File: src/rtl/tbp_resolve_unit_if.sv
// Handshake and result bundle for the tournament predictor resolve unit.
// Latency: none (wires only).
// Backpressure: full is exported here; fetch must stall while it is high.
interface tbp_resolve_unit_if #(
   parameter int DEPTH = 4,
   parameter int PC_W  = 32
);
   localparam int CNT_W = $clog2(DEPTH + 1);

   logic              fetch_valid;
   logic [PC_W-1:0]   fetch_pc;
   logic              fetch_p1;
   logic              fetch_p2;
   logic              full;
   logic              ex_valid;
   logic [PC_W-1:0]   ex_pc;
   logic              ex_taken;
   logic              flush;
   logic [PC_W-1:0]   pc_res;
   logic [1:0]        taken_res;
   logic              enable_res;
   logic [CNT_W-1:0]  count;
   logic [2:0]        err;

   // Pipeline side: issues fetch/resolve events, observes updates.
   modport master (
      output fetch_valid, fetch_pc, fetch_p1, fetch_p2,
      output ex_valid, ex_pc, ex_taken, flush,
      input  full, pc_res, taken_res, enable_res, count, err
   );

   // Resolve unit side.
   modport slave (
      input  fetch_valid, fetch_pc, fetch_p1, fetch_p2,
      input  ex_valid, ex_pc, ex_taken, flush,
      output full, pc_res, taken_res, enable_res, count, err
   );
endinterface

File: src/rtl/tbp_resolve_unit.sv
// Tracks in-flight branches in order, scores both component predictors at resolve, drives table update.
// Latency: update registered one cycle after the popping edge; full/count visible combinationally from state.
// Backpressure: full stalls fetch (push allowed at full only with a same-cycle pop); option TBP_DISAGREE_FILTER_EN.
module tbp_resolve_unit #(
   parameter int DEPTH = 4,
   parameter int PC_W  = 32
) (
   input logic              CLK,
   input logic              nRST,
   tbp_resolve_unit_if.slave bus
);
   localparam int PTR_W = $clog2(DEPTH);
   localparam int CNT_W = $clog2(DEPTH + 1);

   typedef struct packed {
      logic [PC_W-1:0] pc;
      logic            p1;
      logic            p2;
   } entry_t;

   entry_t            mem [DEPTH];
   logic [PTR_W-1:0]  head;
   logic [PTR_W-1:0]  tail;
   logic [CNT_W-1:0]  count_q;
   logic [PC_W-1:0]   pc_q;
   logic [1:0]        taken_q;
   logic              enable_q;
   logic [2:0]        err_q;

   logic   is_full;
   logic   is_empty;
   logic   pop;
   logic   push;
   logic   overflow;
   logic   underflow;
   logic   mismatch;
   logic   p1_ok;
   logic   p2_ok;
   logic   update;
   entry_t head_e;

   // Decode this cycle's push/pop/error events from state and inputs.
   always_comb begin
      is_full   = (count_q == CNT_W'(DEPTH));
      is_empty  = (count_q == '0);
      head_e    = mem[head];
      pop       = bus.ex_valid & ~is_empty;
      // Flush discards a same-cycle push, so it can neither enqueue nor overflow.
      push      = bus.fetch_valid & (~is_full | pop) & ~bus.flush;
      overflow  = bus.fetch_valid & is_full & ~pop & ~bus.flush;
      underflow = bus.ex_valid & is_empty;
      mismatch  = pop & (bus.ex_pc != head_e.pc);
      p1_ok     = head_e.p1 ~^ bus.ex_taken;
      p2_ok     = head_e.p2 ~^ bus.ex_taken;
`ifdef TBP_DISAGREE_FILTER_EN
      // Only disagreeing predictions train the chooser, so agreeing pops are silent.
      update    = pop & ~mismatch & (p1_ok ^ p2_ok);
`else
      update    = pop & ~mismatch;
`endif
   end

   // Entry storage; contents are only meaningful between head and tail, so no reset.
   always_ff @(posedge CLK) begin
      if (push) begin
         mem[tail] <= '{pc: bus.fetch_pc, p1: bus.fetch_p1, p2: bus.fetch_p2};
      end
   end

   // Pointer and occupancy tracking; flush empties the queue after the head pop.
   always_ff @(posedge CLK or negedge nRST) begin
      if (!nRST) begin
         head    <= '0;
         tail    <= '0;
         count_q <= '0;
      end else if (bus.flush) begin
         head    <= '0;
         tail    <= '0;
         count_q <= '0;
      end else begin
         if (push) tail <= tail + 1'b1;
         if (pop)  head <= head + 1'b1;
         count_q <= count_q + CNT_W'(push) - CNT_W'(pop);
      end
   end

   // Registered update toward the predictor tables; data holds while idle.
   always_ff @(posedge CLK or negedge nRST) begin
      if (!nRST) begin
         pc_q     <= '0;
         taken_q  <= '0;
         enable_q <= 1'b0;
      end else begin
         enable_q <= update;
         if (update) begin
            pc_q    <= head_e.pc;
            taken_q <= {p1_ok, p2_ok};
         end
      end
   end

   // Sticky error flags {mismatch, underflow, overflow}.
   always_ff @(posedge CLK or negedge nRST) begin
      if (!nRST) begin
         err_q <= '0;
      end else begin
         err_q <= err_q | {mismatch, underflow, overflow};
      end
   end

   assign bus.full       = is_full;
   assign bus.count      = count_q;
   assign bus.pc_res     = pc_q;
   assign bus.taken_res  = taken_q;
   assign bus.enable_res = enable_q;
   assign bus.err        = err_q;
endmodule

File: src/flat_wrapper.sv
// flat-port wrapper written by rule: the top's interface ports become plain ports
module tbp_resolve_unit_flat 
#(
   parameter int DEPTH = 4,
   parameter int PC_W  = 32
)
  (CLK, nRST, bus_fetch_valid, bus_fetch_pc, bus_fetch_p1, bus_fetch_p2, bus_ex_valid, bus_ex_pc, bus_ex_taken, bus_flush, bus_full, bus_pc_res, bus_taken_res, bus_enable_res, bus_count, bus_err);
  tbp_resolve_unit_if #(.DEPTH(DEPTH), .PC_W(PC_W)) bus_i ();
  input logic CLK;
  input logic nRST;
  input wire logic [$bits(bus_i.fetch_valid)-1:0] bus_fetch_valid;
  input wire logic [$bits(bus_i.fetch_pc)-1:0] bus_fetch_pc;
  input wire logic [$bits(bus_i.fetch_p1)-1:0] bus_fetch_p1;
  input wire logic [$bits(bus_i.fetch_p2)-1:0] bus_fetch_p2;
  input wire logic [$bits(bus_i.ex_valid)-1:0] bus_ex_valid;
  input wire logic [$bits(bus_i.ex_pc)-1:0] bus_ex_pc;
  input wire logic [$bits(bus_i.ex_taken)-1:0] bus_ex_taken;
  input wire logic [$bits(bus_i.flush)-1:0] bus_flush;
  output wire logic [$bits(bus_i.full)-1:0] bus_full;
  output wire logic [$bits(bus_i.pc_res)-1:0] bus_pc_res;
  output wire logic [$bits(bus_i.taken_res)-1:0] bus_taken_res;
  output wire logic [$bits(bus_i.enable_res)-1:0] bus_enable_res;
  output wire logic [$bits(bus_i.count)-1:0] bus_count;
  output wire logic [$bits(bus_i.err)-1:0] bus_err;
  assign bus_i.fetch_valid = bus_fetch_valid;
  assign bus_i.fetch_pc = bus_fetch_pc;
  assign bus_i.fetch_p1 = bus_fetch_p1;
  assign bus_i.fetch_p2 = bus_fetch_p2;
  assign bus_i.ex_valid = bus_ex_valid;
  assign bus_i.ex_pc = bus_ex_pc;
  assign bus_i.ex_taken = bus_ex_taken;
  assign bus_i.flush = bus_flush;
  assign bus_full = bus_i.full;
  assign bus_pc_res = bus_i.pc_res;
  assign bus_taken_res = bus_i.taken_res;
  assign bus_enable_res = bus_i.enable_res;
  assign bus_count = bus_i.count;
  assign bus_err = bus_i.err;
  tbp_resolve_unit #(.DEPTH(DEPTH), .PC_W(PC_W)) u_core (.CLK(CLK), .nRST(nRST), .bus(bus_i));
endmodule
File: config.mk
export PLATFORM = ihp-sg13g2
export DESIGN_NAME = tbp_resolve_unit_flat
export DESIGN_NICKNAME = d
export VERILOG_FILES = /design/src/rtl/tbp_resolve_unit_if.sv /design/src/rtl/tbp_resolve_unit.sv /design/src/flat_wrapper.sv
export SDC_FILE = /design/constraint.sdc
export NUM_CORES = 1
export LEC_CHECK = 0
export ABC_AREA = 1
export BUFFER_PORTS_ARGS = -buffer_cell sg13g2_buf_4
export CAP_MARGIN = 20
export CORE_MARGIN = 17
export CORE_UTILIZATION = 25
export CTS_BUF_LIST = sg13g2_buf_16
export CTS_CLUSTER_SIZE = 6
export DETAILED_ROUTE_END_ITERATION = 10
export HOLD_SLACK_MARGIN = 0.06
export PLACE_DENSITY = 0.52
export SETUP_SLACK_MARGIN = 0.02
export SYNTH_ARGS = -nofsm -noshare
export SYNTH_HDL_FRONTEND = slang
export SYNTH_SLANG_ARGS = --single-unit
File: constraint.sdc
create_clock -name CLK -period 2 [get_ports CLK]
set_input_delay 0.1 -clock CLK [delete_from_list [all_inputs] [get_ports CLK]]
set_output_delay 0.1 -clock CLK [all_outputs]
set_load 0.02 [all_outputs]
==> metrics.json, run 1 <==
{
  "outcome": {"value": "finished, violations left"},
  "violations_in_the_final_reports": {"value": "max-fanout violations"},
  "finalWeightedCongestion": {"value": 0.465},
  "synth-seq-cells": {"value": 181},
  "timing_hold_violations_final": {"value": 0},
  "die-area": {"value": 89300, "unit": "sq um"},
  "worstRegToRegCells": {"value": 18},
  "taps": {"value": 0},
  "die_width": {"value": 299, "unit": "um"},
  "finalPower": {"value": 14.9, "unit": "mW"},
  "numPortBuffers": {"value": 113},
  "clock_skew": {"value": 8.35, "unit": "ps"},
  "synth_cell_type_count": {"value": 25},
  "cts_num_sinks": {"value": 181},
  "fmax": {"value": 551, "unit": "MHz"},
  "first_global_vias": {"value": 8590},
  "internal_power_contribution": {"value": 11.3, "unit": "mW"},
  "grt_start_max_net_pins": {"value": 17},
  "power.sequential.fraction": {"value": 47.6, "unit": "%"},
  "setup_total_neg_slack": {"value": 0, "unit": "ps"},
  "drv_fanout": {"value": 1},
  "pre_cts_slack": {"value": 35.8, "unit": "ps"},
  "critical_path_class": {"value": "reg -> reg"},
  "clkSlewWorstSetupHoldPaths": {"value": 20, "unit": "ps"},
  "post_synth.cell_area_avg": {"value": 15.7, "unit": "sq um"},
  "totalWireLength": {"value": 39000, "unit": "um"},
  "rrSetupSlack": {"value": 190, "unit": "ps"},
  "cts_tree": {"value": "done"},
  "clock_power_share": {"value": 33.6, "unit": "%"},
  "regToRegEndpoint": {"value": "u_core.bus.pc_res[22]"},
  "grt_pass1_wl": {"value": 59200, "unit": "um"},
  "synth-seq-area-share": {"value": 50.6, "unit": "%"},
  "worst_hold_startpoint": {"value": "bus_fetch_pc[23]"},
  "start_util": {"value": 25.4, "unit": "%"},
  "place_hpwl": {"value": 31400, "unit": "um"},
  "critical_path.startpoint_type": {"value": "flip-flop"},
  "number_of_buffers_created_by_cts": {"value": 49},
  "hold_path_depth": {"value": 3},
  "whs_endpoint": {"value": "u_core.mem[0][25]"},
  "worst_hold_path_type": {"value": "in -> reg"},
  "grt_use_total": {"value": 5.81, "unit": "%"},
  "clock_tree.buffer_depth": {"value": 3},
  "routed-via-count": {"value": 7988},
  "wirelength_metal2": {"value": 18800, "unit": "um"},
  "detail-route-antenna-nets": {"value": 0},
  "crit_arrival": {"value": 1990, "unit": "ps"},
  "yosysTopAreaCellShare": {"value": 50.6, "unit": "%"},
  "dr_wl_metal4": {"value": 475, "unit": "um"},
  "timing.slew.headroom": {"value": 78.2, "unit": "%"},
  "comb_power_share": {"value": 18.8, "unit": "%"},
  "timing_worst_slew_pin_value": {"value": 547, "unit": "ps"},
  "synth_top_cells_by_area": {"value": "dfrbpq_1 51%, nand2_1 11%, nand2_2 7.2%"},
  "drtIter0Drc": {"value": 304},
  "final_setup_vio_count": {"value": 0},
  "crit_path_max_cell_delay": {"value": 180, "unit": "ps"},
  "num_io_pins": {"value": 114},
  "vdd.ir_drop.worst": {"value": 0.0133, "unit": "V"},
  "design.final.nets": {"value": 1579},
  "post-route-drc-count": {"value": 0},
  "count_of_max_cap_constraint_violations": {"value": 0},
  "globalRouteOverflowTotal": {"value": 0},
  "mean_routed_wirelength_per_cell": {"value": 25.7, "unit": "um"},
  "antenna_cells": {"value": 0},
  "grt_antenna_before_repair": {"value": 0},
  "power_leakage": {"value": 3030, "unit": "nW"},
  "synthesis.area": {"value": 17500, "unit": "sq um"},
  "path_common_cell": {"value": "nand2_2"},
  "worstPathRequired": {"value": 2170, "unit": "ps"},
  "drtPass1Iterations": {"value": 4},
  "post-route-period-util": {"value": 90.7, "unit": "%"},
  "regToRegStartpoint": {"value": "u_core.head[0]"},
  "critical_path_peak_fanout": {"value": 8},
  "count_of_buffer_and_inverter_cells_on_the_critical_path": {"value": 6},
  "routed_wl_metal3": {"value": 19700, "unit": "um"},
  "post-synth-top-area-cell": {"value": "dfrbpq_1"},
  "path_delay_family": {"value": "simple AND/OR/NAND/NOR gates"},
  "syn_to_final_growth": {"value": 30.8, "unit": "%"},
  "crit_path_top_delay_cell": {"value": "dfrbpq_1"},
  "worstSkewPairLatency": {"value": 290, "unit": "ps"},
  "layout_setup_ws": {"value": 186, "unit": "ps"},
  "post_route_cells_drive_above_1_share": {"value": 22.6, "unit": "%"},
  "crit_path_cell_trace": {"value": "buf_8 > buf_8 > buf_1 > nand2_1 > nand3_1 > nand2_2 > nand2b_1 > nand2_1 > nand2_2 > nor2_2 > nand2_2 > inv_2 > nand2_2 > nor2_2 > buf_1 > buf_8 > nand3_1 > nand2_1"},
  "post_synth_inst_count": {"value": 1120},
  "die-height": {"value": 299, "unit": "um"},
  "rsz_0062_raised_after_global_routing": {"value": "no"},
  "vias_per_cell": {"value": 5.27},
  "coreArea": {"value": 69000, "unit": "sq um"},
  "slew_viol_final": {"value": 0},
  "cts_max_level": {"value": 5},
  "rows": {"value": 69},
  "timing.final.crit_period": {"value": 1810, "unit": "ps"},
  "pwr_density_cell": {"value": 648, "unit": "nW/um^2"},
  "cp_capture_type": {"value": "flip-flop"},
  "synth_warnings": {"value": 1},
  "switchingPower": {"value": 3.52, "unit": "mW"},
  "swShare": {"value": 23.7, "unit": "%"},
  "cts_root_buffer": {"value": "buf_16"}
}
-- cell usage in the layout, fill, tap and decap left out --
cell type	count
nand2b_2	2
tiehi	136
nor2b_1	2
o21ai_1	111
a21oi_1	42
buf_8	11
xnor2_1	22
nor3_1	5
xor2_1	13
nand2b_1	3
and2_1	1
inv_1	109
dlygate4sd3_1	33
nand3_1	114
inv_16	1
inv_2	5
buf_4	123
nand3b_1	2
dfrbpq_1	181
nand2_2	119
nor2_2	12
buf_16	49
buf_1	78
buf_2	21
nand2_1	269
nor2_1	52
-- sequential cells by signal, indices dropped and copies added, names as in the netlist --
register,cells
u_core.mem,136
u_core.bus.enable_res,1
u_core.bus.taken_res,2
u_core.bus.pc_res,32
u_core.tail,2
u_core.head,2
u_core.bus.count,3
u_core.bus.err,3
-- worst min-delay path, stage by stage --
cell	delay, ps
buf_4	60
inv_1	90
o21ai_1	80
-- metal layers --
| metal | track usage [%] | part of all wire (%) |
|---|---|---|
| Metal5 | 0 | 0 |
| Metal3 | 10.7 | 50 |
| Metal4 | 0.0286 | 1.2 |
| Metal2 | 12.6 | 48 |
-- how the worst max path moves through the flow --
stage,startpoint,end,depth (start not counted)
after floorplan,u_core.head[0],u_core.bus.pc_res[0],16
after global routing,u_core.head[1],u_core.bus.pc_res[22],16
final,u_core.head[0],u_core.bus.pc_res[22],18
after global placement,u_core.head[1],u_core.bus.pc_res[26],14
after CTS,u_core.head[1],u_core.bus.pc_res[2],15
after detailed placement,u_core.head[1],u_core.bus.pc_res[2],15
-- layout make-up --
type                    count  area (sq um)
clock buffers              49          2220
clock inverters            11          59.9
fillers                  4528         46100
inverters                 104           604
multi-input cells         769          6840
flip-flops and latches    181          8870
tie cells                 136           987
repair buffers            266          3340
-- Yosys cell counts --
cell and n:
tiehi 1, and2_1 1, buf_8 12, inv_2 5, buf_16 13, nor2b_1 2
nand2b_2 2, a21oi_1 42, nand2_1 272, o21ai_1 111, nand3b_1 2, xnor2_1 22
nor2_1 52, dfrbpq_1 181, inv_16 1, inv_1 98, xor2_1 13, nand2b_1 3
buf_1 20, nor3_1 5, nand2_2 116, buf_2 16, nand3_1 114, nor2_2 12
buf_4 4
-- stage by stage --
| stage | cell area, sq um | hold WS [ps] | cells | util (%) |
|---|---|---|---|---|
| 3_3_place_gp | 20100 | 266 | 1422 | 29.1 |
| 6_report | 22900 | 78.5 | 1516 | 33.2 |
| 2_1_floorplan | 18500 | 156 | 1255 | - |
| 4_1_cts | 22900 | 62.3 | 1515 | 33.2 |
| 5_1_grt | 22900 | 77.4 | 1516 | 33.2 |
| 3_5_place_dp | 20100 | 266 | 1422 | 29.1 |
-- power by group through the flow --
| stage | logic (mW) | clock network (mW) | registers, mW |
|---|---|---|---|
| CTS | 2.80 | 5.03 | 7.08 |
| global route | 3.18 | 5.21 | 7.18 |
| finish | 2.79 | 4.99 | 7.07 |
| floorplan | 2.11 | 0 | 6.95 |
| detailed placement | 2.74 | 0 | 7.11 |
| global placement | 2.71 | 0 | 7.11 |
-- repair_timing --
| item | in CTS | in global routing |
|---|---|---|
| setup buffers | 0 | 1 |
| setup endpoints to repair | 0 | 35 |
| hold endpoints to repair | 110 | 0 |
| resized for setup | 0 | 11 |
| hold buffers | 33 | 0 |
-- logic make-up (layout without fill, tap and decap cells) --
| group | after synthesis | after routing | synth area share [%] |
|---|---|---|---|
| AND/OR/NAND/NOR | 581 | 581 | 28.1 |
| flip-flops | 181 | 181 | 50.6 |
| buffers and inverters | 169 | 430 | 10.4 |
| AO/OA/AOI/OAI | 153 | 153 | 7.92 |
| XOR/XNOR | 35 | 35 | 2.90 |
| other | 1 | 136 | 0.0414 |
No activity file was read; power rests on OpenSTA's default activity.
==> inputs of run 2 (changes only) <==
--- a/config.mk
+++ b/config.mk
@@ -9,12 +9,12 @@
 export BUFFER_PORTS_ARGS = -buffer_cell sg13g2_buf_4
 export CAP_MARGIN = 20
 export CORE_MARGIN = 17
-export CORE_UTILIZATION = 25
+export CORE_UTILIZATION = 40
 export CTS_BUF_LIST = sg13g2_buf_16
 export CTS_CLUSTER_SIZE = 6
 export DETAILED_ROUTE_END_ITERATION = 10
 export HOLD_SLACK_MARGIN = 0.06
-export PLACE_DENSITY = 0.52
+export PLACE_DENSITY = 0.7
 export SETUP_SLACK_MARGIN = 0.02
 export SYNTH_ARGS = -nofsm -noshare
 export SYNTH_HDL_FRONTEND = slang
==> metrics.json, run 2 (synthesis results as in run 1) <==
{
  "rows": {"value": 54},
  "grt_use_total": {"value": 8.23, "unit": "%"},
  "clkSlewWorstSetupHoldPaths": {"value": 20, "unit": "ps"},
  "first_global_vias": {"value": 8565},
  "die-height": {"value": 243, "unit": "um"},
  "mean_routed_wirelength_per_cell": {"value": 23.8, "unit": "um"},
  "timing_worst_slew_pin_value": {"value": 413, "unit": "ps"},
  "totalWireLength": {"value": 36400, "unit": "um"},
  "clock_tree.buffer_depth": {"value": 3},
  "grt_antenna_before_repair": {"value": 0},
  "layout_setup_ws": {"value": 130, "unit": "ps"},
  "finalPower": {"value": 14.8, "unit": "mW"},
  "critical_path_peak_fanout": {"value": 8},
  "timing.final.crit_period": {"value": 1870, "unit": "ps"},
  "count_of_max_cap_constraint_violations": {"value": 0},
  "final_area": {"value": 23000, "unit": "sq um"},
  "grt_start_max_net_pins": {"value": 17},
  "worstSkewPairLatency": {"value": 300, "unit": "ps"},
  "top_register": {"value": "u_core.mem"},
  "cp_capture_type": {"value": "flip-flop"},
  "cts_root_buffer": {"value": "buf_16"},
  "worstPathRequired": {"value": 2180, "unit": "ps"},
  "fmax": {"value": 535, "unit": "MHz"},
  "mostFrequentLayoutCell": {"value": "nand2_1"},
  "taps": {"value": 0},
  "drtPass1Iterations": {"value": 4},
  "coreArea": {"value": 42600, "unit": "sq um"},
  "drv_fanout": {"value": 1},
  "post-route-drc-count": {"value": 0},
  "critical_path_class": {"value": "reg -> reg"},
  "placed_cells_incl_taps": {"value": 1426},
  "rsz_0062_raised_after_global_routing": {"value": "no"},
  "slew_viol_final": {"value": 0},
  "grt_pass1_wl": {"value": 56300, "unit": "um"},
  "die-area": {"value": 59200, "unit": "sq um"},
  "vias_per_cell": {"value": 5.28},
  "clock_skew": {"value": 11.9, "unit": "ps"},
  "antenna_cells": {"value": 0},
  "num_io_pins": {"value": 114},
  "drtIter0Drc": {"value": 408},
  "outcome": {"value": "finished, violations left"},
  "die_width": {"value": 243, "unit": "um"},
  "violations_in_the_final_reports": {"value": "max-fanout violations"},
  "finalCoreUtilization": {"value": 53.9, "unit": "%"},
  "worst_hold_path_type": {"value": "in -> reg"},
  "syn_to_final_growth": {"value": 31.0, "unit": "%"},
  "setup_total_neg_slack": {"value": 0, "unit": "ps"},
  "pre_cts_slack": {"value": 23.9, "unit": "ps"},
  "crit_arrival": {"value": 2050, "unit": "ps"},
  "pwr_density_cell": {"value": 643, "unit": "nW/um^2"},
  "hold-worst-slack": {"value": 88.9, "unit": "ps"},
  "design.final.nets": {"value": 1591},
  "final_cells": {"value": 1528},
  "numPortBuffers": {"value": 113},
  "start_util": {"value": 41.1, "unit": "%"},
  "power_leakage": {"value": 1390, "unit": "nW"},
  "placedInstanceArea": {"value": 20000, "unit": "sq um"},
  "post-route-period-util": {"value": 93.5, "unit": "%"},
  "finalWeightedCongestion": {"value": 0.473},
  "cts_max_level": {"value": 5},
  "vdd.ir_drop.worst": {"value": 0.0108, "unit": "V"},
  "detail-route-antenna-nets": {"value": 0},
  "timing.slew.headroom": {"value": 83.5, "unit": "%"},
  "critical_path.startpoint_type": {"value": "flip-flop"},
  "post_route_cells_drive_above_1_share": {"value": 22.2, "unit": "%"},
  "routed-via-count": {"value": 8067},
  "place_hpwl": {"value": 28700, "unit": "um"},
  "largest_register_ff_count": {"value": 136},
  "cts_tree": {"value": "done"},
  "globalRouteOverflowTotal": {"value": 0},
  "number_of_buffers_created_by_cts": {"value": 49},
  "cts_num_sinks": {"value": 181},
  "layout.cells.most_common_list": {"value": "271 x nand2_1, 180 x dfrbpq_1, 136 x tiehi, 117 x nand2_2, 117 x buf_4"},
  "timing_hold_violations_final": {"value": 0},
  "final_setup_vio_count": {"value": 0}
}
[run 2: cell count changes in the layout (fill, tap and decap cells not counted), moves of 2 or more]
cell,previous run,this run
nand2_1,269,271
dlygate4sd3_1,33,37
buf_1,78,90
buf_4,123,117
nand2_2,119,117
buf_2,21,26
buf_8,11,8
[run 2: layer usage]
| metal | GRT usage [%] | vias up | wire (um) | share of wire, % |
|---|---|---|---|---|
| Metal2 | 18.9 | 3604 | 18100 | 50 |
| Metal3 | 14.4 | 105 | 17600 | 48 |
| Metal1 | - | 4358 | - | - |
| Metal5 | 0 | - | 0 | 0 |
| Metal4 | 0 | 0 | 712 | 2.0 |
[run 2: report_power, final]
group	total (mW)	internal [mW]	switching (mW)
sequential	7.08	6.61	0.467
clock	4.94	3.56	1.38
combinational	2.76	1.15	1.61
[run 2: worst max-delay path, stage by stage (launching register included)]
cell	delay [ps]
dfrbpq_2	200
buf_8	100
inv_16	30
buf_4	110
buf_1	150
nand2_1	70
nand3_1	60
nand2_2	90
xnor2_1	110
nor2_1	60
nand2_1	70
nor2_2	100
nand2_2	60
nor2_2	140
buf_8	120
buf_2	110
nand3_1	120
nand2_2	50
[run 2: final cells by class]
cell class	instances	area [sq um]
Clock buffer	49	2220
Sequential cell	181	8870
Tie cell	136	987
Timing Repair Buffer	278	3380
Multi-Input combinational cell	769	6840
Fill cell	2398	19700
Clock inverter	11	59.9
Inverter	104	604
[run 2: what timing repair did]
action                                  in CTS  in global routing
pin swaps                                    0                  4
hold buffers                                36                  1
endpoints found under the setup margin       1                 29
resized for setup                            1                 14
setup buffers                                0                  5
hold endpoints to repair                   125                  2
[run 2: final timing paths]
check,end,start,slack (ps),depth (start not counted)
min,u_core.mem[0][27],bus_fetch_pc[25],90,3
min reg2reg,u_core.bus.err[1],u_core.bus.err[1],280,2
max,u_core.bus.pc_res[8],u_core.head[0],130,17
min in group asynchronous,u_core.bus.pc_res[3],nRST,400,2
max in group asynchronous,u_core.bus.pc_res[22],nRST,1130,4
max reg2reg,u_core.bus.pc_res[8],u_core.head[0],130,17
==> inputs of run 3 (changes only) <==
--- a/config.mk
+++ b/config.mk
@@ -9,12 +9,12 @@
 export BUFFER_PORTS_ARGS = -buffer_cell sg13g2_buf_4
 export CAP_MARGIN = 20
 export CORE_MARGIN = 17
-export CORE_UTILIZATION = 40
+export CORE_UTILIZATION = 28
 export CTS_BUF_LIST = sg13g2_buf_16
 export CTS_CLUSTER_SIZE = 6
 export DETAILED_ROUTE_END_ITERATION = 10
 export HOLD_SLACK_MARGIN = 0.06
-export PLACE_DENSITY = 0.7
+export PLACE_DENSITY = 0.55
 export SETUP_SLACK_MARGIN = 0.02
 export SYNTH_ARGS = -nofsm -noshare
 export SYNTH_HDL_FRONTEND = slang
==> metrics.json, run 3 (synthesis results as in run 1) <==
{
  "outcome": {"value": "finished, violations left"},
  "violations_in_the_final_reports": {"value": "max-fanout violations"},
  "grt_pass1_wl": {"value": 58200, "unit": "um"},
  "setup_total_neg_slack": {"value": 0, "unit": "ps"},
  "die-area": {"value": 80800, "unit": "sq um"},
  "timing.slew.headroom": {"value": 83.4, "unit": "%"},
  "grt_use_total": {"value": 6.26, "unit": "%"},
  "finalWeightedCongestion": {"value": 0.465},
  "mean_routed_wirelength_per_cell": {"value": 24.9, "unit": "um"},
  "fmax": {"value": 545, "unit": "MHz"},
  "worstSkewPairLatency": {"value": 300, "unit": "ps"},
  "number_of_buffers_created_by_cts": {"value": 49},
  "start_util": {"value": 28.6, "unit": "%"},
  "path_common_cell": {"value": "nand2_1"},
  "cts_tree": {"value": "done"},
  "path_delay_family": {"value": "buffers and inverters"},
  "globalRouteOverflowTotal": {"value": 0},
  "critical_path_class": {"value": "reg -> reg"},
  "timing_hold_violations_final": {"value": 0},
  "top_register": {"value": "u_core.mem"},
  "die-height": {"value": 284, "unit": "um"},
  "clkSlewWorstSetupHoldPaths": {"value": 20, "unit": "ps"},
  "design.final.nets": {"value": 1577},
  "worst_hold_path_type": {"value": "in -> reg"},
  "antenna_cells": {"value": 0},
  "syn_to_final_growth": {"value": 30.1, "unit": "%"},
  "count_of_max_cap_constraint_violations": {"value": 0},
  "drtIter0Drc": {"value": 290},
  "detail-route-antenna-nets": {"value": 0},
  "clock_skew": {"value": 10.3, "unit": "ps"},
  "crit_path_max_cell_delay": {"value": 180, "unit": "ps"},
  "rows": {"value": 65},
  "cts_root_buffer": {"value": "buf_16"},
  "die_width": {"value": 284, "unit": "um"},
  "cp_capture_type": {"value": "flip-flop"},
  "post_route_cells_drive_above_1_share": {"value": 21.9, "unit": "%"},
  "numPortBuffers": {"value": 113},
  "final_area": {"value": 22800, "unit": "sq um"},
  "cts_max_level": {"value": 5},
  "layout.cells.most_common_list": {"value": "272 x nand2_1, 180 x dfrbpq_1, 136 x tiehi, 119 x buf_4, 116 x nand2_2"},
  "clock_tree.buffer_depth": {"value": 3},
  "routed-via-count": {"value": 7948},
  "pwr_density_cell": {"value": 648, "unit": "nW/um^2"},
  "final_setup_vio_count": {"value": 0},
  "power_leakage": {"value": 2550, "unit": "nW"},
  "first_global_vias": {"value": 8602},
  "largest_register_ff_count": {"value": 136},
  "vdd.ir_drop.worst": {"value": 0.0242, "unit": "V"},
  "crit_arrival": {"value": 2010, "unit": "ps"},
  "post-route-period-util": {"value": 91.7, "unit": "%"},
  "cts_num_sinks": {"value": 181},
  "grt_antenna_before_repair": {"value": 0},
  "finalPower": {"value": 14.8, "unit": "mW"},
  "crit_path_top_delay_cell": {"value": "dfrbpq_1"},
  "totalWireLength": {"value": 37700, "unit": "um"},
  "count_of_buffer_and_inverter_cells_on_the_critical_path": {"value": 6},
  "crit_path_cell_trace": {"value": "buf_8 > inv_16 > buf_2 > buf_1 > nand2_1 > nand3_1 > nand2_2 > xnor2_1 > nand2_1 > nor2_2 > nand2_2 > nor2_2 > nand3_1 > buf_4 > buf_1 > nand2_1 > nand2_1"},
  "finalCoreUtilization": {"value": 37.2, "unit": "%"},
  "critical_path.startpoint_type": {"value": "flip-flop"},
  "drtPass1Iterations": {"value": 4},
  "num_io_pins": {"value": 114},
  "slew_viol_final": {"value": 0},
  "hold-worst-slack": {"value": 76.0, "unit": "ps"},
  "placedInstanceArea": {"value": 19900, "unit": "sq um"},
  "taps": {"value": 0},
  "coreArea": {"value": 61300, "unit": "sq um"},
  "post-route-drc-count": {"value": 0},
  "worstPathRequired": {"value": 2180, "unit": "ps"},
  "place_hpwl": {"value": 30000, "unit": "um"},
  "grt_start_max_net_pins": {"value": 17},
  "vias_per_cell": {"value": 5.25},
  "drv_fanout": {"value": 1},
  "rsz_0062_raised_after_global_routing": {"value": "no"},
  "critical_path_peak_fanout": {"value": 8},
  "mostFrequentLayoutCell": {"value": "nand2_1"},
  "timing.final.crit_period": {"value": 1830, "unit": "ps"},
  "timing_worst_slew_pin_value": {"value": 416, "unit": "ps"}
}
==> run 3: path summary, 6_finish.rpt <==
path,slack [ps],from,endpoint,cells after the start
worst min-delay path,80,bus_fetch_pc[14],u_core.mem[3][16],3
worst max-delay path,170,u_core.head[0],u_core.bus.pc_res[26],17
max in group asynchronous,1120,nRST,u_core.head[0],4
worst max register to register,170,u_core.head[0],u_core.bus.pc_res[26],17
min in group asynchronous,400,nRST,u_core.bus.pc_res[9],2
worst min register to register,280,u_core.bus.err[0],u_core.bus.err[0],2
==> run 3: power by group <==
part / internal (mW) / switching (mW)
logic: 1.13 / 1.59
clock network: 3.56 / 1.43
registers: 6.61 / 0.448
==> run 3: routing by layer <==
metal | vias to the layer above | routed length, um | track usage [%]
Metal3 | 69 | 19300 | 11.7
Metal2 | 3554 | 18000 | 13.5
Metal5 | - | 0 | 0
Metal1 | 4325 | - | -
Metal4 | 0 | 368 | 0.0319
==> run 3: final cells by class <==
cell class / instances / area, sq um
Clock buffer: 49 / 2220
Clock inverter: 11 / 59.9
Fill cell: 3957 / 38500
Inverter: 104 / 604
Multi-Input combinational cell: 769 / 6830
Sequential cell: 181 / 8870
Tie cell: 136 / 987
Timing Repair Buffer: 264 / 3240
==> run 3: per-stage QoR <==
stage | instances | worst slack (ps)
floorplan | 1255 | 587
global placement | 1420 | 151
detailed placement | 1420 | 121
CTS | 1514 | 118
global route | 1514 | 31.4
finish | 1514 | 167
==> run 3: what timing repair did <==
item,4_1_cts,5_1_grt
gates resized for setup,0,8
hold buffers,34,0
endpoints found under the setup margin,0,30
setup buffers,0,0
endpoints found under the hold margin,110,0
==> run 3: worst register-to-register path, stage by stage (launching register included) <==
cell      delay [ps]
dfrbpq_1         180
buf_8            110
inv_16            40
buf_2            130
buf_1            170
nand2_1           70
nand3_1           60
nand2_2           60
xnor2_1          110
nand2_1          100
nor2_2            70
nand2_2           70
nor2_2            60
nand3_1           90
buf_4            120
buf_1            160
nand2_1           60
nand2_1           50
